The PDK used here is ASAP7 with modified .lib files: the timing, capacitance and power values were changed, while the .lef, .gds and wire RC files are unchanged. All results below are for the modified .lib, and differ from what the original PDK gives.

--- src/rtl/parking_pkg.sv ---
// Shared keypad codes and entry-FSM state encoding for the parking gate.
package parking_pkg;

    localparam logic [3:0] KEY_CLR = 4'hA;
    localparam logic [3:0] KEY_ENT = 4'hB;

    typedef enum logic [1:0] {
        ST_IDLE  = 2'd0,
        ST_ENTRY = 2'd1,
        ST_DONE  = 2'd2,
        ST_ERR   = 2'd3
    } state_t;

    // Digits 0-9; CLR/ENT and the unused codes above them are not digits.
    function automatic logic is_digit(input logic [3:0] code);
        return code <= 4'd9;
    endfunction

endpackage

--- src/rtl/entry_timer.sv ---
// Inactivity timer for PIN entry. Down-counter loaded with TIMEOUT_CYC-1,
// so expired asserts on the TIMEOUT_CYC-th enabled cycle after a clear.
module entry_timer #(
    parameter int TIMEOUT_CYC = 1000
) (
    input  logic clock,
    input  logic reset,
    input  logic clear,
    input  logic enable,
    output logic expired
);

    localparam int W = ($clog2(TIMEOUT_CYC) > 0) ? $clog2(TIMEOUT_CYC) : 1;
    localparam logic [W-1:0] LOAD = W'(TIMEOUT_CYC - 1);

    logic [W-1:0] cnt_q;

    // Reload on clear, otherwise count down while enabled and hold at zero.
    always_ff @(posedge clock) begin
        if (reset) begin
            cnt_q <= LOAD;
        end else if (clear) begin
            cnt_q <= LOAD;
        end else if (enable && (cnt_q != '0)) begin
            cnt_q <= cnt_q - W'(1);
        end
    end

    assign expired = (cnt_q == '0);

endmodule

--- src/rtl/pin_entry.sv ---
// Keypad PIN entry for the parking entry gate. Accumulates up to MAX_DIGITS
// decimal digits (value <= 255) and commits on ENT.
//
//   state    | meaning
//   ---------+-------------------------------------------------------------
//   ST_IDLE  | no vehicle; waiting for senr_e
//   ST_ENTRY | vehicle present, collecting digits (entry_busy high)
//   ST_DONE  | PIN committed; a digit restarts entry, senr_e low -> idle
//   ST_ERR   | rejected or timed-out entry; entry_err high for this cycle
module pin_entry
    import parking_pkg::*;
#(
    parameter int TIMEOUT_CYC = 1000,
    parameter int MAX_DIGITS  = 3
) (
    input  logic       clock,
    input  logic       reset,
    input  logic       senr_e,
    input  logic       key_vld,
    input  logic [3:0] key_code,
    output logic [7:0] pin,
    output logic       pin_vld,
    output logic       entry_busy,
    output logic       entry_err
);

    localparam int CNT_W = $clog2(MAX_DIGITS + 1);

    state_t           state_q;
    logic [9:0]       acc_q;
    logic [CNT_W-1:0] cnt_q;
    logic [7:0]       pin_q;
    logic             pin_vld_q;
    logic             busy_q;
    logic             err_q;

    logic             key_acc;
    logic             key_dig;
    logic [11:0]      acc_d;
    logic             digit_reject;
    logic             tmr_clear;
    logic             tmr_expired;

    // Codes C-F are not keys at all: they neither act nor restart the timer.
    assign key_acc = key_vld && (key_code <= KEY_ENT);
    assign key_dig = key_vld && is_digit(key_code);

    // Widened so acc*10+d cannot wrap before the range check.
    assign acc_d        = ({2'b00, acc_q} * 12'd10) + {8'd0, key_code};
    assign digit_reject = (cnt_q == CNT_W'(MAX_DIGITS)) || (acc_d > 12'd255);

    assign tmr_clear = (state_q != ST_ENTRY) || key_acc;

    entry_timer #(
        .TIMEOUT_CYC(TIMEOUT_CYC)
    ) u_timer (
        .clock  (clock),
        .reset  (reset),
        .clear  (tmr_clear),
        .enable (state_q == ST_ENTRY),
        .expired(tmr_expired)
    );

    // Entry FSM with registered outputs; pulses default low every cycle.
    always_ff @(posedge clock) begin
        if (reset) begin
            state_q   <= ST_IDLE;
            acc_q     <= '0;
            cnt_q     <= '0;
            pin_q     <= '0;
            pin_vld_q <= 1'b0;
            busy_q    <= 1'b0;
            err_q     <= 1'b0;
        end else begin
            pin_vld_q <= 1'b0;
            err_q     <= 1'b0;
            case (state_q)
                ST_IDLE: begin
                    if (senr_e) begin
                        state_q <= ST_ENTRY;
                        busy_q  <= 1'b1;
                        acc_q   <= '0;
                        cnt_q   <= '0;
                    end
                end
                ST_ENTRY: begin
                    if (!senr_e) begin
                        state_q <= ST_IDLE;
                        busy_q  <= 1'b0;
                    end else if (key_acc) begin
                        if (key_code == KEY_CLR) begin
                            acc_q <= '0;
                            cnt_q <= '0;
                        end else if (key_code == KEY_ENT) begin
                            busy_q <= 1'b0;
                            if (cnt_q == '0) begin
                                state_q <= ST_ERR;
                                err_q   <= 1'b1;
                            end else begin
                                state_q   <= ST_DONE;
                                pin_q     <= acc_q[7:0];
                                pin_vld_q <= 1'b1;
                            end
                        end else if (digit_reject) begin
                            state_q <= ST_ERR;
                            busy_q  <= 1'b0;
                            err_q   <= 1'b1;
                            acc_q   <= '0;
                            cnt_q   <= '0;
                        end else begin
                            acc_q <= acc_d[9:0];
                            cnt_q <= cnt_q + CNT_W'(1);
                        end
                    end else if (tmr_expired) begin
                        state_q <= ST_ERR;
                        busy_q  <= 1'b0;
                        err_q   <= 1'b1;
                        acc_q   <= '0;
                        cnt_q   <= '0;
                    end
                end
                ST_DONE: begin
                    if (!senr_e) begin
                        state_q <= ST_IDLE;
                    end else if (key_dig) begin
                        // Driver retyping after a rejected PIN: the digit counts.
                        state_q <= ST_ENTRY;
                        busy_q  <= 1'b1;
                        acc_q   <= {6'd0, key_code};
                        cnt_q   <= CNT_W'(1);
                    end
                end
                ST_ERR: begin
                    acc_q <= '0;
                    cnt_q <= '0;
                    if (senr_e) begin
                        state_q <= ST_ENTRY;
                        busy_q  <= 1'b1;
                    end else begin
                        state_q <= ST_IDLE;
                    end
                end
                default: begin
                    state_q <= ST_IDLE;
                    busy_q  <= 1'b0;
                end
            endcase
        end
    end

    assign pin        = pin_q;
    assign pin_vld    = pin_vld_q;
    assign entry_busy = busy_q;
    assign entry_err  = err_q;

endmodule

--- config.mk ---
export PLATFORM = asap7
export DESIGN_NAME = pin_entry
export DESIGN_NICKNAME = d
export VERILOG_FILES = /design/src/rtl/parking_pkg.sv /design/src/rtl/entry_timer.sv /design/src/rtl/pin_entry.sv
export SDC_FILE = /design/constraint.sdc
export NUM_CORES = 1
export LEC_CHECK = 0
export BUFFER_PORTS_ARGS = -buffer_cell BUFx3_ASAP7_75t_R
export CORE_MARGIN = 1
export CORE_UTILIZATION = 34
export CORNER = TC
export DETAILED_ROUTE_END_ITERATION = 7
export PLACE_DENSITY = 0.64
export SKIP_CTS_REPAIR_TIMING = 1
export SYNTH_ARGS = -nofsm -noshare
export SYNTH_HDL_FRONTEND = slang
export SYNTH_SLANG_ARGS = --single-unit
export TC_NLDM_LIB_FILES = /design/modified/asap7sc7p5t_AO_RVT_TT_nldm_211120.lib /design/modified/asap7sc7p5t_INVBUF_RVT_TT_nldm_220122.lib /design/modified/asap7sc7p5t_OA_RVT_TT_nldm_211120.lib /design/modified/asap7sc7p5t_SIMPLE_RVT_TT_nldm_211120.lib /design/modified/asap7sc7p5t_SEQ_RVT_TT_nldm_220123.lib
export TNS_END_PERCENT = 30
--- constraint.sdc ---
# times in ps, capacitances in fF
create_clock -name clock -period 225 [get_ports clock]
set_input_delay 45 -clock clock [delete_from_list [all_inputs] [get_ports clock]]
set_output_delay 45 -clock clock [all_outputs]
set_load 3 [all_outputs]
--- asap7_excerpts/config.mk ---
# From asap7/config.mk (excerpt)
# The design's config.mk overrides what is set with ?=.
export DONT_USE_CELLS          = *x1p*_ASAP7* *xp*_ASAP7*
export DONT_USE_CELLS          += SDF* ICG*
export IO_PLACER_H             ?= M4
export IO_PLACER_V             ?= M5
export PLACE_DENSITY ?= 0.60
export MIN_ROUTING_LAYER       ?= M2
export MIN_CLK_ROUTING_LAYER   ?= M4
export MAX_ROUTING_LAYER       ?= M7
--- asap7_excerpts/tech.lef ---
# From asap7/lef/asap7_tech_1x_201209.lef (excerpt)
LAYER M1
  TYPE ROUTING ;
  DIRECTION VERTICAL ;
  PITCH 0.036 ;
  WIDTH 0.018 ;
END M1
LAYER M2
  TYPE ROUTING ;
  DIRECTION HORIZONTAL ;
  WIDTH 0.018 ;
  PITCH 0.045 0.036 ;
END M2
LAYER M3
  TYPE ROUTING ;
  DIRECTION VERTICAL ;
  PITCH 0.036 ;
  WIDTH 0.018 ;
END M3
LAYER M4
  TYPE ROUTING ;
  DIRECTION HORIZONTAL ;
  PITCH 0.048 ;
  WIDTH 0.024 ;
END M4
LAYER M5
  TYPE ROUTING ;
  DIRECTION VERTICAL ;
  PITCH 0.048 ;
  WIDTH 0.024 ;
END M5
LAYER M6
  TYPE ROUTING ;
  DIRECTION HORIZONTAL ;
  PITCH 0.064 ;
  WIDTH 0.032 ;
END M6
LAYER M7
  TYPE ROUTING ;
  DIRECTION VERTICAL ;
  PITCH 0.064 ;
  WIDTH 0.032 ;
  TYPE ROUTING ;
  DIRECTION VERTICAL ;
END M7
# From asap7/lef/asap7sc7p5t_28_R_1x_220121a.lef (excerpt)
SITE asap7sc7p5t
  CLASS CORE ;
  SIZE 0.054 BY 0.270 ;
END asap7sc7p5t
--- asap7_excerpts/setRC.tcl ---
# From asap7/setRC.tcl (excerpt)
# Resistance in kohm and capacitance in fF, per um of wire. Final timing uses extracted values instead.
set_layer_rc -layer M2 -resistance 4.62311E-02 -capacitance 1.84542E-01
set_layer_rc -layer M3 -resistance 3.63251E-02 -capacitance 1.53955E-01
set_layer_rc -layer M4 -resistance 2.03083E-02 -capacitance 1.89434E-01
set_layer_rc -layer M5 -resistance 1.93005E-02 -capacitance 1.71593E-01
set_layer_rc -layer M6 -resistance 1.18619E-02 -capacitance 1.76146E-01
set_layer_rc -layer M7 -resistance 1.25311E-02 -capacitance 1.47030E-01
set_wire_rc -signal -resistance 3.23151E-02 -capacitance 1.73323E-01
set_wire_rc -clock -resistance 5.13971E-02 -capacitance 1.44549E-01
--- asap7_excerpts/modified/cells.lib ---
/* modified .lib: these are not the original PDK's values */
/* Excerpt of the modified library that the flow read. Cells: for some kinds of gate, the type with
   the most total area after synthesis of the first run. Some cells of the worst setup path after
   layout of the first run are included. Delay tables are given for some arcs of that path, cut to
   the rows and columns near its slews and loads. Where several tables fit an arc's edges, the
   slowest sets its delay; tables that set no delay on this path are left out. Further tables are
   examples, with their first few index points only. All files have the units and conditions of the
   first. Other cells, attributes and tables are omitted. */
/* /design/modified/asap7sc7p5t_AO_RVT_TT_nldm_211120.lib (modified) */
library (asap7sc7p5t_AO_RVT_TT_nldm_211120) {
  delay_model : table_lookup;
  capacitive_load_unit (1,ff);
  leakage_power_unit : "1pW";
  time_unit : "1ps";
  voltage_unit : "1V";
  nom_voltage : 0.7;
  lu_table_template (delay_template_7x7_x1) {
    variable_1 : input_net_transition;
    variable_2 : total_output_net_capacitance;
  }
  cell (AO21x2_ASAP7_75t_R) {
    area : 0.10206;
    pin (Y) {
      direction : output;
      function : "(A1 * A2) + (B)";
      timing () {
        related_pin : "B";
        timing_sense : positive_unate;
        timing_type : combinational;
        when : "(!A1 * A2)";
        cell_rise (delay_template_7x7_x1) {
          index_1 ("10, 20");
          index_2 ("2.88, 5.76");
          values ( \
            "16.8009, 21.6282", \
            "19.4082, 24.2627" \
          );
        }
      }
    }
    pin (A1) {
      direction : input;
      capacitance : 0.706551;
      rise_capacitance : 0.706551;
      fall_capacitance : 0.696933;
    }
    pin (A2) {
      direction : input;
      capacitance : 0.726186;
      rise_capacitance : 0.726186;
      fall_capacitance : 0.725675;
    }
    pin (B) {
      direction : input;
      capacitance : 0.727006;
      rise_capacitance : 0.717812;
      fall_capacitance : 0.727006;
    }
  }
  cell (AOI21x1_ASAP7_75t_R) {
    area : 0.11664;
    leakage_power () {
      value : 104.106;
    }
    pin (Y) {
      direction : output;
      function : "(!A1 * !B) + (!A2 * !B)";
    }
    pin (A1) {
      direction : input;
      capacitance : 1.4129;
      rise_capacitance : 1.39551;
      fall_capacitance : 1.4129;
    }
    pin (A2) {
      direction : input;
      capacitance : 1.22338;
      rise_capacitance : 1.22338;
      fall_capacitance : 1.22233;
    }
    pin (B) {
      direction : input;
      capacitance : 1.44065;
      rise_capacitance : 1.44065;
      fall_capacitance : 1.43815;
    }
  }
}
/* /design/modified/asap7sc7p5t_INVBUF_RVT_TT_nldm_220122.lib (modified) */
library (asap7sc7p5t_INVBUF_RVT_TT_nldm_211120) {
  lu_table_template (delay_template_7x7_x1) {
    variable_1 : input_net_transition;
    variable_2 : total_output_net_capacitance;
  }
  cell (BUFx2_ASAP7_75t_R) {
    area : 0.0729;
    leakage_power () {
      value : 85.9484;
    }
    pin (Y) {
      direction : output;
      function : "A";
    }
    pin (A) {
      direction : input;
      capacitance : 0.464823;
      rise_capacitance : 0.464823;
      fall_capacitance : 0.46478;
    }
  }
  cell (BUFx3_ASAP7_75t_R) {
    area : 0.08748;
    pin (Y) {
      direction : output;
      function : "A";
      timing () {
        related_pin : "A";
        timing_sense : positive_unate;
        timing_type : combinational;
        cell_rise (delay_template_7x7_x1) {
          index_1 ("10, 20");
          index_2 ("1.44, 2.88, 5.76");
          values ( \
            "10.0937, 11.5068, 13.9959", \
            "12.0356, 13.4347, 15.907" \
          );
        }
      }
    }
    pin (A) {
      direction : input;
      capacitance : 0.547743;
      rise_capacitance : 0.547743;
      fall_capacitance : 0.547722;
    }
  }
  cell (INVx1_ASAP7_75t_R) {
    area : 0.04374;
    leakage_power () {
      value : 33.7648;
    }
    pin (Y) {
      direction : output;
      function : "!A";
      timing () {
        related_pin : "A";
        timing_sense : negative_unate;
        timing_type : combinational;
        cell_rise (delay_template_7x7_x1) {
          index_1 ("5, 10");
          index_2 ("0.72, 1.44");
          values ( \
            "4.00615, 5.70792", \
            "5.04563, 6.73722" \
          );
        }
      }
    }
    pin (A) {
      direction : input;
      capacitance : 0.526939;
      rise_capacitance : 0.526939;
      fall_capacitance : 0.5267;
    }
  }
}
/* /design/modified/asap7sc7p5t_OA_RVT_TT_nldm_211120.lib (modified) */
library (asap7sc7p5t_OA_RVT_TT_nldm_211120) {
  lu_table_template (delay_template_7x7_x1) {
    variable_1 : input_net_transition;
    variable_2 : total_output_net_capacitance;
  }
  cell (OA211x2_ASAP7_75t_R) {
    area : 0.11664;
    leakage_power () {
      value : 129.926;
    }
    pin (Y) {
      direction : output;
      function : "(A1 * B * C) + (A2 * B * C)";
      timing () {
        related_pin : "A1";
        timing_sense : positive_unate;
        timing_type : combinational;
        cell_rise (delay_template_7x7_x1) {
          index_1 ("5, 10");
          index_2 ("1.44, 2.88");
          values ( \
            "21.6208, 25.0617", \
            "22.7789, 26.224" \
          );
        }
      }
    }
    pin (A1) {
      direction : input;
      capacitance : 0.492973;
      rise_capacitance : 0.487954;
      fall_capacitance : 0.492973;
    }
    pin (A2) {
      direction : input;
      capacitance : 0.522077;
      rise_capacitance : 0.521818;
      fall_capacitance : 0.522077;
    }
    pin (B) {
      direction : input;
      capacitance : 0.39775;
      rise_capacitance : 0.39775;
      fall_capacitance : 0.391424;
    }
    pin (C) {
      direction : input;
      capacitance : 0.408499;
      rise_capacitance : 0.408499;
      fall_capacitance : 0.399815;
    }
  }
}
/* /design/modified/asap7sc7p5t_SIMPLE_RVT_TT_nldm_211120.lib (modified) */
library (asap7sc7p5t_SIMPLE_RVT_TT_nldm_211120) {
  lu_table_template (delay_template_7x7_x1) {
    variable_1 : input_net_transition;
    variable_2 : total_output_net_capacitance;
  }
  power_lut_template (power_template_7x7_x1) {
    variable_1 : input_transition_time;
    variable_2 : total_output_net_capacitance;
  }
  cell (AND2x2_ASAP7_75t_R) {
    area : 0.08748;
    leakage_power () {
      value : 122.825;
    }
    pin (Y) {
      direction : output;
      function : "(A * B)";
      timing () {
        related_pin : "A";
        timing_sense : positive_unate;
        timing_type : combinational;
        cell_rise (delay_template_7x7_x1) {
          index_1 ("5, 10");
          index_2 ("1.44, 2.88, 5.76");
          values ( \
            "11.5767, 13.7115, 17.4204", \
            "12.2984, 14.4267, 18.1499" \
          );
        }
      }
    }
    pin (A) {
      direction : input;
      capacitance : 0.439827;
      rise_capacitance : 0.439827;
      fall_capacitance : 0.427794;
    }
    pin (B) {
      direction : input;
      capacitance : 0.478953;
      rise_capacitance : 0.478683;
      fall_capacitance : 0.478953;
    }
  }
  cell (FAx1_ASAP7_75t_R) {
    area : 0.20412;
    leakage_power () {
      value : 163.386;
    }
    pin (CON) {
      direction : output;
      function : "(!A * !B) + (!A * !CI) + (!B * !CI)";
      timing () {
        related_pin : "CI";
        timing_sense : negative_unate;
        timing_type : combinational;
        when : "(!A * B)";
        cell_rise (delay_template_7x7_x1) {
          index_1 ("5, 10");
          index_2 ("0.72, 1.44");
          values ( \
            "15.0087, 19.7306", \
            "16.2586, 20.9609" \
          );
        }
      }
    }
    pin (SN) {
      direction : output;
      function : "(A * B * !CI) + (A * !B * CI) + (!A * B * CI) + (!A * !B * !CI)";
    }
    pin (A) {
      direction : input;
      capacitance : 1.60772;
      rise_capacitance : 1.6045;
      fall_capacitance : 1.60772;
    }
    pin (B) {
      direction : input;
      capacitance : 1.7571;
      rise_capacitance : 1.75636;
      fall_capacitance : 1.7571;
    }
    pin (CI) {
      direction : input;
      capacitance : 1.31512;
      rise_capacitance : 1.31322;
      fall_capacitance : 1.31512;
    }
  }
  cell (NAND2x1_ASAP7_75t_R) {
    area : 0.08748;
    leakage_power () {
      value : 89.4108;
    }
    pin (Y) {
      direction : output;
      function : "(!A) + (!B)";
      internal_power () {
        related_pin : "B";
        rise_power (power_template_7x7_x1) {
          index_1 ("5, 10");
          index_2 ("0.72, 1.44");
          values ( \
            "0.124093, 0.129029", \
            "0.119211, 0.123078" \
          );
        }
      }
    }
    pin (A) {
      direction : input;
      capacitance : 1.03969;
      rise_capacitance : 1.03969;
      fall_capacitance : 1.00167;
    }
    pin (B) {
      direction : input;
      capacitance : 1.03985;
      rise_capacitance : 1.03829;
      fall_capacitance : 1.03985;
    }
  }
  cell (NAND2x2_ASAP7_75t_R) {
    area : 0.1458;
    pin (Y) {
      direction : output;
      function : "(!A) + (!B)";
      timing () {
        related_pin : "A";
        timing_sense : negative_unate;
        timing_type : combinational;
        cell_rise (delay_template_7x7_x1) {
          index_1 ("10, 20");
          index_2 ("1.44, 2.88");
          values ( \
            "7.56095, 9.44761", \
            "9.85704, 11.7747" \
          );
        }
      }
    }
    pin (A) {
      direction : input;
      capacitance : 2.01815;
      rise_capacitance : 2.01815;
      fall_capacitance : 1.93992;
    }
    pin (B) {
      direction : input;
      capacitance : 2.1415;
      rise_capacitance : 2.14005;
      fall_capacitance : 2.1415;
    }
  }
  cell (NOR2x1_ASAP7_75t_R) {
    area : 0.08748;
    leakage_power () {
      value : 52.5202;
    }
    pin (Y) {
      direction : output;
      function : "(!A * !B)";
      timing () {
        related_pin : "A";
        timing_sense : negative_unate;
        timing_type : combinational;
        cell_rise (delay_template_7x7_x1) {
          index_1 ("5, 10");
          index_2 ("0.72, 1.44");
          values ( \
            "7.40693, 9.64603", \
            "8.60691, 10.8637" \
          );
        }
      }
    }
    pin (A) {
      direction : input;
      capacitance : 1.12152;
      rise_capacitance : 1.07939;
      fall_capacitance : 1.12152;
    }
    pin (B) {
      direction : input;
      capacitance : 1.13924;
      rise_capacitance : 1.13924;
      fall_capacitance : 1.13648;
    }
  }
  cell (OR2x2_ASAP7_75t_R) {
    area : 0.08748;
    leakage_power () {
      value : 144.179;
    }
    pin (Y) {
      direction : output;
      function : "(A) + (B)";
      timing () {
        related_pin : "A";
        timing_sense : positive_unate;
        timing_type : combinational;
        cell_fall (delay_template_7x7_x1) {
          index_1 ("20, 40");
          index_2 ("1.44, 2.88");
          values ( \
            "16.0889, 18.11", \
            "18.831, 20.8691" \
          );
        }
      }
    }
    pin (A) {
      direction : input;
      capacitance : 0.506717;
      rise_capacitance : 0.495458;
      fall_capacitance : 0.506717;
    }
    pin (B) {
      direction : input;
      capacitance : 0.520764;
      rise_capacitance : 0.520764;
      fall_capacitance : 0.519559;
    }
  }
  cell (XNOR2x2_ASAP7_75t_R) {
    area : 0.16038;
    leakage_power () {
      value : 295.671;
    }
    pin (Y) {
      direction : output;
      function : "(A * B) + (!A * !B)";
      timing () {
        related_pin : "B";
        timing_sense : negative_unate;
        timing_type : combinational;
        when : "!A";
        cell_fall (delay_template_7x7_x1) {
          index_1 ("5, 10, 20");
          index_2 ("1.44, 2.88");
          values ( \
            "25.2558, 27.96", \
            "26.3537, 29.0329", \
            "28.2963, 30.9934" \
          );
        }
      }
      internal_power () {
        related_pin : "B";
        when : "!A";
        rise_power (power_template_7x7_x1) {
          index_1 ("5, 10, 20");
          index_2 ("1.44, 2.88, 5.76");
          values ( \
            "0.386856, 0.393048, 0.399132", \
            "0.383728, 0.389664, 0.395525", \
            "0.379123, 0.385058, 0.391253" \
          );
        }
      }
    }
    pin (A) {
      direction : input;
      capacitance : 0.865663;
      rise_capacitance : 0.86187;
      fall_capacitance : 0.865663;
    }
    pin (B) {
      direction : input;
      capacitance : 0.83691;
      rise_capacitance : 0.83691;
      fall_capacitance : 0.743835;
    }
  }
}
/* /design/modified/asap7sc7p5t_SEQ_RVT_TT_nldm_220123.lib (modified) */
library (asap7sc7p5t_SEQ_RVT_TT_nldm_220123) {
  lu_table_template (delay_template_7x7) {
    variable_1 : input_net_transition;
    variable_2 : total_output_net_capacitance;
  }
  power_lut_template (passive_power_template_7x1) {
    variable_1 : input_transition_time;
  }
  cell (DFFHQNx1_ASAP7_75t_R) {
    area : 0.2916;
    leakage_power () {
      value : 197.574;
    }
    pin (QN) {
      direction : output;
      function : "IQN";
      timing () {
        related_pin : "CLK";
        timing_sense : non_unate;
        timing_type : rising_edge;
        cell_fall (delay_template_7x7) {
          index_1 ("10, 20, 40, 80");
          index_2 ("0.72, 1.44, 2.88");
          values ( \
            "34.4088, 38.2275, 44.2987", \
            "36.7969, 40.6168, 46.6866", \
            "40.9123, 44.7263, 50.7949", \
            "46.5391, 50.3739, 56.4459" \
          );
        }
      }
    }
    pin (CLK) {
      direction : input;
      capacitance : 0.484231;
      rise_capacitance : 0.483956;
      fall_capacitance : 0.484231;
      internal_power () {
        when : "(!D * !QN)";
        fall_power (passive_power_template_7x1) {
          index_1 ("5, 10");
          values ( \
            "0.350041, 0.347947" \
          );
        }
      }
    }
    pin (D) {
      direction : input;
      capacitance : 0.569998;
      rise_capacitance : 0.569998;
      fall_capacitance : 0.56682;
    }
    ff (IQN,IQNN) {
      clocked_on : "CLK";
      next_state : "!D";
    }
  }
}
Results with the modified .lib:
# Word level (Yosys, flattened, before mapping)
# Index checks and enable logic that the tools add are counted.
# op_classes
n_addsub	3
multipliers	1
magnitude_cmp	3
eq_ne	18
muxes	48
bitwise	6
reduce_logical	17
# op_table
cell	n
10-bit 2-to-1 mux	9
10-bit case mux with 4 select lines	1
2-bit 2-to-1 mux	17
1-bit 2-to-1 mux	18
6-bit AND reduction	3
2-bit case mux with 4 select lines	2
12-bit by 4-bit adder with 12-bit output	1
12-bit by 8-bit greater-than comparator with 1-bit output (second input constant)	1
4-bit inequality test (second input constant)	3
10-bit by 3-bit multiplier with 11-bit output (second input constant)	1
10-bit logical NOT	1
10-bit nonzero test	1
10-bit by 1-bit subtractor with 10-bit output (second input constant)	1
4-bit equality test (second input constant)	2
4-bit less-or-equal comparator (second input constant)	2
2-bit inequality test (second input constant)	4
2-bit equality test (second input constant)	3
3-bit inequality test (second input constant)	2
1-bit NOT	6
6-bit OR reduction	1
5-bit inequality test (second input constant)	1
5-bit AND reduction	1
2-bit logical NOT	2
2-bit by 1-bit inequality test with 1-bit output (second input constant)	2
7 further kinds	11
# totals
ff_bits	35
input_bits	8
output_inout_bits	11
elab_cells	104

# Logic depth before layout (Yosys ltp)
# Gate-level depths: netlist of the first run.
# logic_depth
word_depth	10
depth_mapped	12

# Modules after synthesis
# A second synthesis of the first run with hierarchy kept.
# unflattened
hier_cells	295
area_unflattened_um2	35.517
# modules_own_cells
mod	instances	cells_per_inst	area_per_inst_um2	seq_area_each_um2
pin_entry	1	237	28.198	6.707
entry_timer	1	58	7.319	2.916

# Worst setup path before layout of the first run
# No wires, ideal clock.
# synth_path
path_type	reg-to-reg
start	reg acc_q[2]
end	reg acc_q[1]
setup_ps	15.1
arrival_time_ps	224.7
t_required_ps	209.9
setup_slack_ps	-14.8
stages_incl_launch_ff	11
period_less_slack_ps	239.8
path_cell_list	DFFHQNx1 > BUFx12f > OR2x2 > FAx1 > XNOR2x1 > XNOR2x2 > NAND2x2 > AOI21x1 > AO211x2 > OA211x2 > AOI211x1
# synth_via
elab_chain_cells	10
# synth_rtl
item	line_no	rtl
start, declared	pin_entry.sv:30	logic [9:0] acc_q;
start signal, assigned	pin_entry.sv:111	acc_q <= acc_d[9:0];
start signal, assigned	pin_entry.sv:129	acc_q <= {6'd0, key_code};
10-bit by 3-bit multiplier with 11-bit output	pin_entry.sv:49	assign acc_d = ({2'b00, acc_q} * 12'd10) + {8'd0, key_code};
12-bit by 4-bit adder with 12-bit output	pin_entry.sv:49	
12-bit by 8-bit greater-than comparator with 1-bit output	pin_entry.sv:50	assign digit_reject = (cnt_q == CNT_W'(MAX_DIGITS)) || (acc_d > 12'd255);
1-bit logical OR	pin_entry.sv:50	
10-bit 2-to-1 mux	pin_entry.sv:104	end else if (digit_reject) begin
10-bit 2-to-1 mux	pin_entry.sv:94	end else if (key_code == KEY_ENT) begin
10-bit 2-to-1 mux	pin_entry.sv:91	if (key_code == KEY_CLR) begin
10-bit 2-to-1 mux	pin_entry.sv:90	end else if (key_acc) begin
10-bit 2-to-1 mux	pin_entry.sv:87	if (!senr_e) begin
10-bit case mux with 4 select lines	pin_entry.sv:77	case (state_q)
# Every way passes these cells. The select of a mux whose other input is x is not followed.
# A chain may end at the register's enable or synchronous reset.

# Worst setup path in the final report of the first run
# layout_path
start	reg acc_q[0]
end	reg acc_q[7]
# layout_via
elab_chain_cells	10
# layout_rtl
item	line_no
10-bit by 3-bit multiplier with 11-bit output (*)	pin_entry.sv:49
12-bit by 4-bit adder with 12-bit output (*)	pin_entry.sv:49
12-bit by 8-bit greater-than comparator with 1-bit output	pin_entry.sv:50
1-bit logical OR	pin_entry.sv:50
10-bit 2-to-1 mux (*)	pin_entry.sv:104
10-bit 2-to-1 mux (*)	pin_entry.sv:94
10-bit 2-to-1 mux (*)	pin_entry.sv:91
10-bit 2-to-1 mux (*)	pin_entry.sv:90
10-bit 2-to-1 mux (*)	pin_entry.sv:87
10-bit case mux with 4 select lines (*)	pin_entry.sv:77
# Mark *: on every way between the ends. The rest lies on a longest branch, timed or not. The select of a mux whose other input is x is not followed.

# Cells and area after synthesis of the first run, for the excerpt's cell types
# synth_cells_by_type
cell	n	total_area_um2
DFFHQNx1	33	9.623
NAND2x1	23	2.012
XNOR2x2	11	1.764
OA211x2	15	1.750
AND2x2	18	1.575
INVx1	28	1.225
OR2x2	9	0.787
AOI21x1	6	0.700
NOR2x1	8	0.700
FAx1	3	0.612
BUFx2	8	0.583
AO21x2	2	0.204
NAND2x2	1	0.146
other types (23)	82	10.119
all cells	247	31.799

# Slew, load and delay along the final worst setup path of the first run
# Loads are pin plus wire capacitance. Wire resistance can move a delay away from a plain table lookup.
# layout_path_start
path_type	reg-to-reg
launch_clock_arrival_ps	29.6
# layout_arcs
cell	pins	edges	wire_delay_in_ps	input_slew_ps	fanout	load_cap_fF	cell_delay_ps	t_out_ps
DFFHQNx1	CLK->QN	rise->fall	0.0	20.9	4	2.53	45.3	74.9
OR2x2	A->Y	fall->fall	0.1	24.1	1	1.45	16.6	91.6
FAx1	CI->CON	fall->rise	0.1	6.7	1	1.40	19.8	111.6
XNOR2x1	B->Y	rise->rise	0.1	36.1	1	0.98	19.7	131.4
XNOR2x2	A->Y	rise->fall	0.1	13.9	2	2.58	29.2	160.6
NAND2x2	A->Y	fall->rise	0.2	11.9	3	2.81	9.7	170.5
AO21x2	B->Y	rise->rise	0.2	12.2	4	3.17	17.7	188.4
BUFx3	A->Y	rise->rise	0.3	16.0	1	0.97	10.8	199.5
XNOR2x2	B->Y	rise->fall	0.1	4.4	1	0.70	23.7	223.3
OR3x1	C->Y	fall->fall	0.1	6.9	1	1.30	18.4	241.8
AOI21x1	A2->Y	fall->rise	0.1	9.5	1	0.70	9.2	251.1
# layout_capture
arrival_time_ps	251.2
t_required_ps	246.9
setup_slack_ps	-4.3

Results with the modified .lib:
==> results of run 1 <==
## cell families after synthesis
family	share of synthesized area [%]
AND/OR/NAND/NOR	27.5
AO/OA/AOI/OAI	20.9
buffers and inverters	9.81
flip-flops	30.3
XOR/XNOR	9.22
adder cells (fa/ha/maj)	2.34
## power by group through the flow
stage / Clock [uW] / Combinational [uW] / Sequential, uW
3_5_place_dp: 0 / 55.1 / 114
3_3_place_gp: 0 / 55.1 / 114
4_1_cts: 80.3 / 55.3 / 110
2_1_floorplan: 0 / 44.4 / 114
5_1_grt: 85.7 / 58.4 / 110
6_report: 78.4 / 55.4 / 110
## through the flow
stage | cell area, um^2 | util [%] | total power, uW | instances | setup slack [ps]
6_report | 37.0 | 40.8 | 244 | 358 | -4.31
5_1_grt | 37.0 | 40.8 | 255 | 358 | -10.5
4_1_cts | 36.8 | 40.5 | 246 | 356 | -1.66
3_5_place_dp | 36.2 | 39.9 | 169 | 348 | -3.95
3_3_place_gp | 36.2 | 39.9 | 170 | 348 | -0.783
2_1_floorplan | 31.8 | - | 159 | 247 | -13.9
## flip-flops by register name, summed over array words and instances (netlist names)
name / count
entry_busy: 1
state_q: 2
cnt_q: 2
u_timer.cnt_q: 10
pin_vld: 1
pin: 8
entry_err: 1
acc_q: 8
## metal layers
layer,routed length (um),track usage [%]
M7,0,0
M6,0,0
M5,11,1.41
M4,46,1.66
M3,257,9.69
M2,242,12.2
## worst max-delay path: stages (launching register included)
cell and delay (ps):
DFFHQNx1 45, OR2x2 17, FAx1 20, XNOR2x1 20, XNOR2x2 29, NAND2x2 10
AO21x2 18, BUFx3 11, XNOR2x2 24, OR3x1 18, AOI21x1 9
## worst min path at each step
stage | cells past startpoint | slack (ps) | from | end
floorplan | 2 | 46 | u_timer.cnt_q[9]$_SDFFE_PP1P_ | u_timer.cnt_q[9]$_SDFFE_PP1P_
global placement | 2 | 49 | u_timer.cnt_q[9]$_SDFFE_PP1P_ | u_timer.cnt_q[9]$_SDFFE_PP1P_
detailed placement | 2 | 48 | u_timer.cnt_q[9]$_SDFFE_PP1P_ | u_timer.cnt_q[9]$_SDFFE_PP1P_
CTS | 2 | 24 | senr_e | pin_vld$_SDFF_PP0_
global route | 2 | 24 | senr_e | pin_vld$_SDFF_PP0_
finish | 2 | 25 | senr_e | pin_vld$_SDFF_PP0_
## layout by cell type, fill, tap and decap left out, types with 2 or more instances in the layout
master,count
BUFx3,46
DFFHQNx1,33
INVx1,28
NAND2x1,23
AND2x2,17
OA211x2,15
XNOR2x2,11
OA21x2,10
OR2x2,9
AND3x1,9
NOR2x1,8
OR3x1,7
AO21x1,7
AOI21x1,6
AND5x1,5
BUFx2,5
XOR2x2,4
AND4x1,4
OR4x1,4
OAI21x1,4
NAND3x1,3
XNOR2x1,3
FAx1,3
BUFx6f,3
OR5x1,2
AO211x2,2
AO221x1,2
AO21x2,2
OAI22x1,2
AOI211x1,2
INVx2,2
## final cells by class
type                       count  area (um^2)  share of cell area [%]
clock buffer                   5        0.365                   0.984
timing repair buffer          49         4.46                    12.0
multi-input combinational    170         19.1                    51.7
inverter                      28         1.22                    3.31
tap                           70         2.04                    5.51
clock inverter                 3        0.190                   0.512
sequential                    33         9.62                    26.0
==> flow_summary.toml, run 1 <==
[run_status]
status = "finished, violations left"
violations = "setup timing"

[power]
p_leak_uw = 0.0310
power_density_nw_per_um2 = 6600
p_sw_share_pct = 39.9
sequentialPowerShare_pct = 45.2
ir_drop_mv = 1.96
intPower_uw = 147
combPwrFrac_pct = 22.7
power.share.clock_pct = 32.1
p_switching_uw = 97.5

[yosys]
ys_warn_count = 1
ys_types = 36
synthesis.nets = 258
yosys-top-cells-count = "33 x DFFHQNx1, 28 x INVx1, 23 x NAND2x1"
synth_top_area_cell = "DFFHQNx1"
yosysMostFrequentCell = "DFFHQNx1"
yosysSeqAreaShare_pct = 30.3
syn_area_um2 = 31.8
synthTopCellsByArea = "DFFHQNx1 30%, NAND2x1 6.3%, XNOR2x2 5.5%, OA211x2 5.5%, AND2x2 5.0%"
synth-seq-cells = 33
syn_inst = 247
synthDominantCellAreaShare_pct = 30.3
ys.flop_type = "DFFHQNx1"
synth.avg_cell_area_um2 = 0.129
async_reset_ff_share_pct = 0

[clocking]
cts_tree = "done"
cts_root_buf = "BUFx2"
htreeDepth = 2
clk_latency_ps = 30
cts_made_buffers = 5
cts_sinks = 33
cts_buffer_depth = 2
clk_pin_slew_ps = 21

[floorplanning]
fp.dieH_um = 11.7
io_pins = 19
rows = 35
core_um2 = 90.8
start_util_pct = 35.0
die-area_um2 = 136
die_w_um = 11.7

[sta]
whs_ps = 25.3
period_minus_slack_ps = 229
hold_violations = 0
fmax_mhz = 4360
max_slew_margin_pct = 80.7
tightest_slew_ps = 61.7
layout_setup_ws_ps = -4.31
fin_crit_sh_pct = 102
tns_ps = -9.41
drv_slew = 0
skew_ps = 3.23
setup_viol = 4
rsz0062_at_grt = "yes"

[worst_setup_path]
crit_path_max_fanout = 4
rr_endpoint = "acc_q[7]$_SDFFE_PP0P_"
path_class = "flop to flop"
worstSetupStartpointType = "flop"
end_kind = "flop"
cp.arrival_ps = 251
rr_startpoint = "acc_q[0]$_SDFFE_PP0P_"
required_ps = 247
endpoint = "acc_q[7]$_SDFFE_PP0P_"
r2r_cells = 10
setup.worst_path.start = "acc_q[0]$_SDFFE_PP0P_"
reg2reg_slack_ps = -4

[global_route]
grt_util_all_layers_pct = 5.13
grt_pass1_vias = 1999
grt_max_degree = 18
grt_pass1_wl_um = 912
grt_overflow = 0

[min_path]
hold_class = "input port to flop"

[drt]
num_vias = 2202
drt_wl_total_um = 558
antenna_left = 0
wire_per_inst_um = 1.56
drc = 0
vias_per_cell = 6.15
drtIter0Drc = 25
dr.pass1.iters = 4

[place]
place.gp.congestion = 0.543
dp_hpwl_um = 428
port_buffers = 18

[run]
cap_violations = 0

[layout]
num_antenna_cells = 0
drive_gt1_share_pct = 45.8
area_growth_pct = 16.5
fillCellCount = 463
nets = 298
Note: power is estimated with default switching activity, not from simulation.
==> run 2, diff against run 1 <==
Settings changed: PLACE_DENSITY 0.64 to 0.62.
Clock period 225 ps to 270 ps, I/O delays scaled along.
Results with the modified .lib:
==> run 2 against run 1 <==
Against the previous run: the flow now finishes without violations; first-iteration DRC count rose by 52%; final area fell by 6.2%; critical path depth fell by 1; worst hold slack improved by 9.5 ps; critical endpoint is now acc_q[1]$_SDFFE_PP0P_; critical path type unchanged; register-to-register slack improved by 30 ps.
==> flow_summary.toml, run 2 (synthesized netlist as in run 1, its figures left out) <==
[clocking]
cts_root_buf = "BUFx2"
clk_latency_ps = 30
cts_sinks = 33
cts_buffer_depth = 2
cts_tree = "done"
clk_pin_slew_ps = 21
htreeDepth = 2
cts_made_buffers = 5

[drt]
drc = 0
drt_wl_total_um = 538
num_vias = 2065
wire_per_inst_um = 1.61
vias_per_cell = 6.18
dr.pass1.iters = 3
wl_m2_um = 244
antenna_left = 0
drtIter0Drc = 38
wl_m3_um = 232
route.m4.wl_um = 46

[sta]
fmax_mhz = 4100
tightest_slew_ps = 59.9
max_slew_margin_pct = 81.3
hold_violations = 0
rsz0062_at_grt = "no"
skew_ps = 3.89
drv_slew = 0
fin_crit_sh_pct = 90.4
setup_viol = 0
tns_ps = 0
period_minus_slack_ps = 244

[layout]
post-route-cell-area_um2 = 34.7
regMostFlops = "u_timer.cnt_q"
fillCellCount = 469
most-common-layout-cells = "33 x DFFHQNx1, 28 x INVx1, 25 x BUFx3, 23 x NAND2x1, 18 x AND2x2"
layout_commonest_cell = "DFFHQNx1"
num_antenna_cells = 0
largest_reg_flops = 10
nets = 274
area_growth_pct = 9.26
multi_input_area_um2 = 19.1
drive_gt1_share_pct = 40.5
register_area_um2 = 9.62

[global_route]
grt_pass1_vias = 1863
grt_pass1_wl_um = 881
grt_util_all_layers_pct = 5.01
grt_max_degree = 18
grt_overflow = 0

[floorplanning]
rows = 35
core_um2 = 90.8
die-area_um2 = 136
die_w_um = 11.7
start_util_pct = 35.0
io_pins = 19
fp.dieH_um = 11.7

[place]
port_buffers = 18
place.gp.congestion = 0.561
dp_hpwl_um = 413
placed_area_um2 = 34.1

[power]
combPwrFrac_pct = 20.2
p_leak_uw = 0.0279
ir_drop_mv = 1.53
power_density_nw_per_um2 = 5820
p_sw_share_pct = 39.3
power.share.clock_pct = 33.8
intPower_uw = 123
sequentialPowerShare_pct = 46.0
p_switching_uw = 79.6

[worst_setup_path]
end_kind = "flop"
path_class = "flop to flop"
crit_path_max_fanout = 8
r2r_cells = 9
cp.arrival_ps = 266
reg2reg_slack_ps = 26
worstSetupStartpointType = "flop"
required_ps = 292
rr_endpoint = "acc_q[1]$_SDFFE_PP0P_"
rr_startpoint = "acc_q[0]$_SDFFE_PP0P_"

[min_path]
min_to = "pin_vld$_SDFF_PP0_"
min_delay_path_depth = 2
hp-start = "senr_e"
hold_class = "input port to flop"

[run]
cap_violations = 0

[run_status]
status = "completed"
-- run 2: changes by cell type in the layout (fill, tap and decap cells not counted), sizes merged --
| cell | delta |
|---|---|
| BUF | -23 |
| INV | -1 |
-- run 2: layer usage --
metal | up-vias | share of wire [%] | global-route usage [%]
M1 | 856 | - | -
M2 | 1123 | 45 | 12.8
M3 | 75 | 43 | 8.40
M4 | 11 | 8.6 | 1.74
M5 | 0 | 2.4 | 1.68
M6 | 0 | 0 | 0
M7 | - | 0 | 0
-- run 2: area by class of cell --
class / count / area share, %
multi-input cells: 170 / 54.8
flip-flops and latches: 33 / 27.7
repair buffers: 25 / 6.29
well taps: 70 / 5.87
inverters: 28 / 3.52
clock buffers: 6 / 1.34
clock inverters: 2 / 0.420
-- run 2: how the worst max path moves through the flow --
stage	from	to	slack, ps
2_1_floorplan	key_code[2]	acc_q[1]$_SDFFE_PP0P_	29
3_3_place_gp	key_code[2]	acc_q[1]$_SDFFE_PP0P_	20
3_5_place_dp	key_code[2]	acc_q[1]$_SDFFE_PP0P_	18
4_1_cts	acc_q[0]$_SDFFE_PP0P_	acc_q[1]$_SDFFE_PP0P_	28
5_1_grt	acc_q[0]$_SDFFE_PP0P_	acc_q[1]$_SDFFE_PP0P_	18
6_report	acc_q[0]$_SDFFE_PP0P_	acc_q[1]$_SDFFE_PP0P_	26
-- run 2: per-stage QoR --
step / worst slack, ps / hold slack (ps) / instances / util (%) / total power, uW
floorplan: 29.0 / 46.1 / 247 / - / 132
global placement: 19.9 / 49.3 / 326 / 37.6 / 137
detailed placement: 17.5 / 48.3 / 326 / 37.6 / 137
CTS: 27.6 / 33.9 / 334 / 38.3 / 204
global route: 18.1 / 33.2 / 334 / 38.3 / 211
finish: 25.9 / 34.8 / 334 / 38.3 / 202
-- run 2: worst max-delay path: stages (launching register included) --
cell and delay [ps]:
DFFHQNx1 50, OR2x2 18, FAx1 20, XNOR2x1 20
XNOR2x2 30, NAND2x2 10, AOI21x1 12, AO211x2 32
OA211x2 30, AOI211x1 11
-- run 2: power by group through the flow --
stage	Sequential [uW]	Combinational (uW)	Clock, uW
after floorplan	95.5	37.0	0
after global placement	96.4	40.8	0
after detailed placement	96.4	40.8	0
after CTS	93.1	40.9	70.5
after global routing	93.2	43.1	74.2
final	93.1	40.9	68.3
==> run 3, diff against run 2 <==
Settings changed: RECOVER_POWER set to 50.
Results with the modified .lib:
==> run 3 against run 2 <==
Against the previous run: sequential share of layout area is 0.13 points higher; power barely moved; die area is the same; register-to-register slack barely moved; combinational power is essentially flat; first-iteration DRC count increased by 16%; fmax about the same; utilization shrank 0.18 points; wire length is the same; critical path depth did not move; via count unchanged; largest power group unchanged.
==> flow_summary.toml, run 3 (synthesized netlist as in run 1, its figures left out) <==
[worst_setup_path]
path_class = "flop to flop"
required_ps = 292
crit_path_max_fanout = 8
cp.arrival_ps = 266
worstSetupStartpointType = "flop"
end_kind = "flop"

[sta]
whs_ps = 34.7
fin_crit_sh_pct = 90.4
rsz0062_at_grt = "no"
tns_ps = 0
setup_viol = 0
max_slew_margin_pct = 80.9
skew_ps = 3.89
fmax_mhz = 4100
period_minus_slack_ps = 244
hold_violations = 0
tightest_slew_ps = 61.2
drv_slew = 0

[drt]
drt_wl_total_um = 538
antenna_left = 0
drc = 0
vias_per_cell = 6.18
wire_per_inst_um = 1.61
dr.pass1.iters = 3
num_vias = 2065
drtIter0Drc = 44

[layout]
most-common-layout-cells = "33 x DFFHQNx1, 28 x INVx1, 23 x NAND2x1, 18 x AND2x2, 16 x BUFx2"
area_growth_pct = 8.76
drive_gt1_share_pct = 40.5
layout_commonest_cell = "DFFHQNx1"
regMostFlops = "u_timer.cnt_q"
nets = 274
num_antenna_cells = 0
largest_reg_flops = 10

[min_path]
hold_class = "input port to flop"

[floorplanning]
core_um2 = 90.8
start_util_pct = 35.0
io_pins = 19
fp.dieH_um = 11.7
die_w_um = 11.7
die-area_um2 = 136
rows = 35

[global_route]
grt_pass1_vias = 1863
grt_pass1_wl_um = 881
grt_util_all_layers_pct = 5.01
grt_max_degree = 18
grt_overflow = 0

[clocking]
cts_made_buffers = 5
clk_pin_slew_ps = 21
cts_root_buf = "BUFx2"
cts_buffer_depth = 2
htreeDepth = 2
cts_sinks = 33
cts_tree = "done"
clk_latency_ps = 30

[power]
power.share.clock_pct = 33.8
p_sw_share_pct = 39.3
power_density_nw_per_um2 = 5850
p_leak_uw = 0.0275
sequentialPowerShare_pct = 46.0
intPower_uw = 123
ir_drop_mv = 1.53
combPwrFrac_pct = 20.2
p_switching_uw = 79.6

[run_status]
status = "completed"

[place]
port_buffers = 18
place.gp.congestion = 0.561
dp_hpwl_um = 413

[run]
cap_violations = 0
run 3: layer usage:
metal	wire [um]	global-route usage, %	vias up	share of wire, %
M1	-	-	856	-
M2	252	12.8	1124	47
M3	233	8.40	74	43
M4	38	1.74	11	7.1
M5	12	1.68	0	2.2
M6	0	0	0	0
M7	0	0	-	0
run 3: path summary, 6_finish.rpt:
path	startpoint	to	slack [ps]	cells past startpoint
worst max-delay path	acc_q[0]$_SDFFE_PP0P_	acc_q[1]$_SDFFE_PP0P_	26	9
worst max register to register	acc_q[0]$_SDFFE_PP0P_	acc_q[1]$_SDFFE_PP0P_	26	9
worst min-delay path	senr_e	pin_vld$_SDFF_PP0_	35	2
worst min register to register	u_timer.cnt_q[9]$_SDFFE_PP1P_	u_timer.cnt_q[9]$_SDFFE_PP1P_	50	2
run 3: layout make-up:
class                      instances  area [um^2]
multi-input combinational        170         19.1
clock buffer                       6        0.467
fill                             462         56.2
timing repair buffer              25         2.03
clock inverter                     2        0.146
inverter                          28         1.22
tap                               70         2.04
sequential                        33         9.62
run 3: power by group through the flow:
stage                     Clock [uW]  Combinational (uW)  Sequential (uW)
after floorplan                    0                37.0             95.5
after global placement             0                40.8             96.4
after detailed placement           0                40.8             96.4
after CTS                       70.5                40.9             93.1
after global routing            74.2                43.0             93.2
final                           68.3                40.8             93.1
run 3: stage by stage:
step,setup WS (ps),total power [uW],util (%),cells,area [um^2]
floorplan,29.0,132,-,247,31.8
global placement,19.9,137,37.6,326,34.1
detailed placement,17.5,137,37.6,326,34.1
CTS,27.6,204,38.3,334,34.7
global route,18.1,210,38.1,334,34.6
finish,26.0,202,38.1,334,34.6
run 3: critical path, stage by stage, from the launching register on:
cell and delay (ps):
DFFHQNx1 50, OR2x2 18, FAx1 20, XNOR2x1 20, XNOR2x2 30, NAND2x2 10
AOI21x1 12, AO211x2 32, OA211x2 30, AOI211x1 11
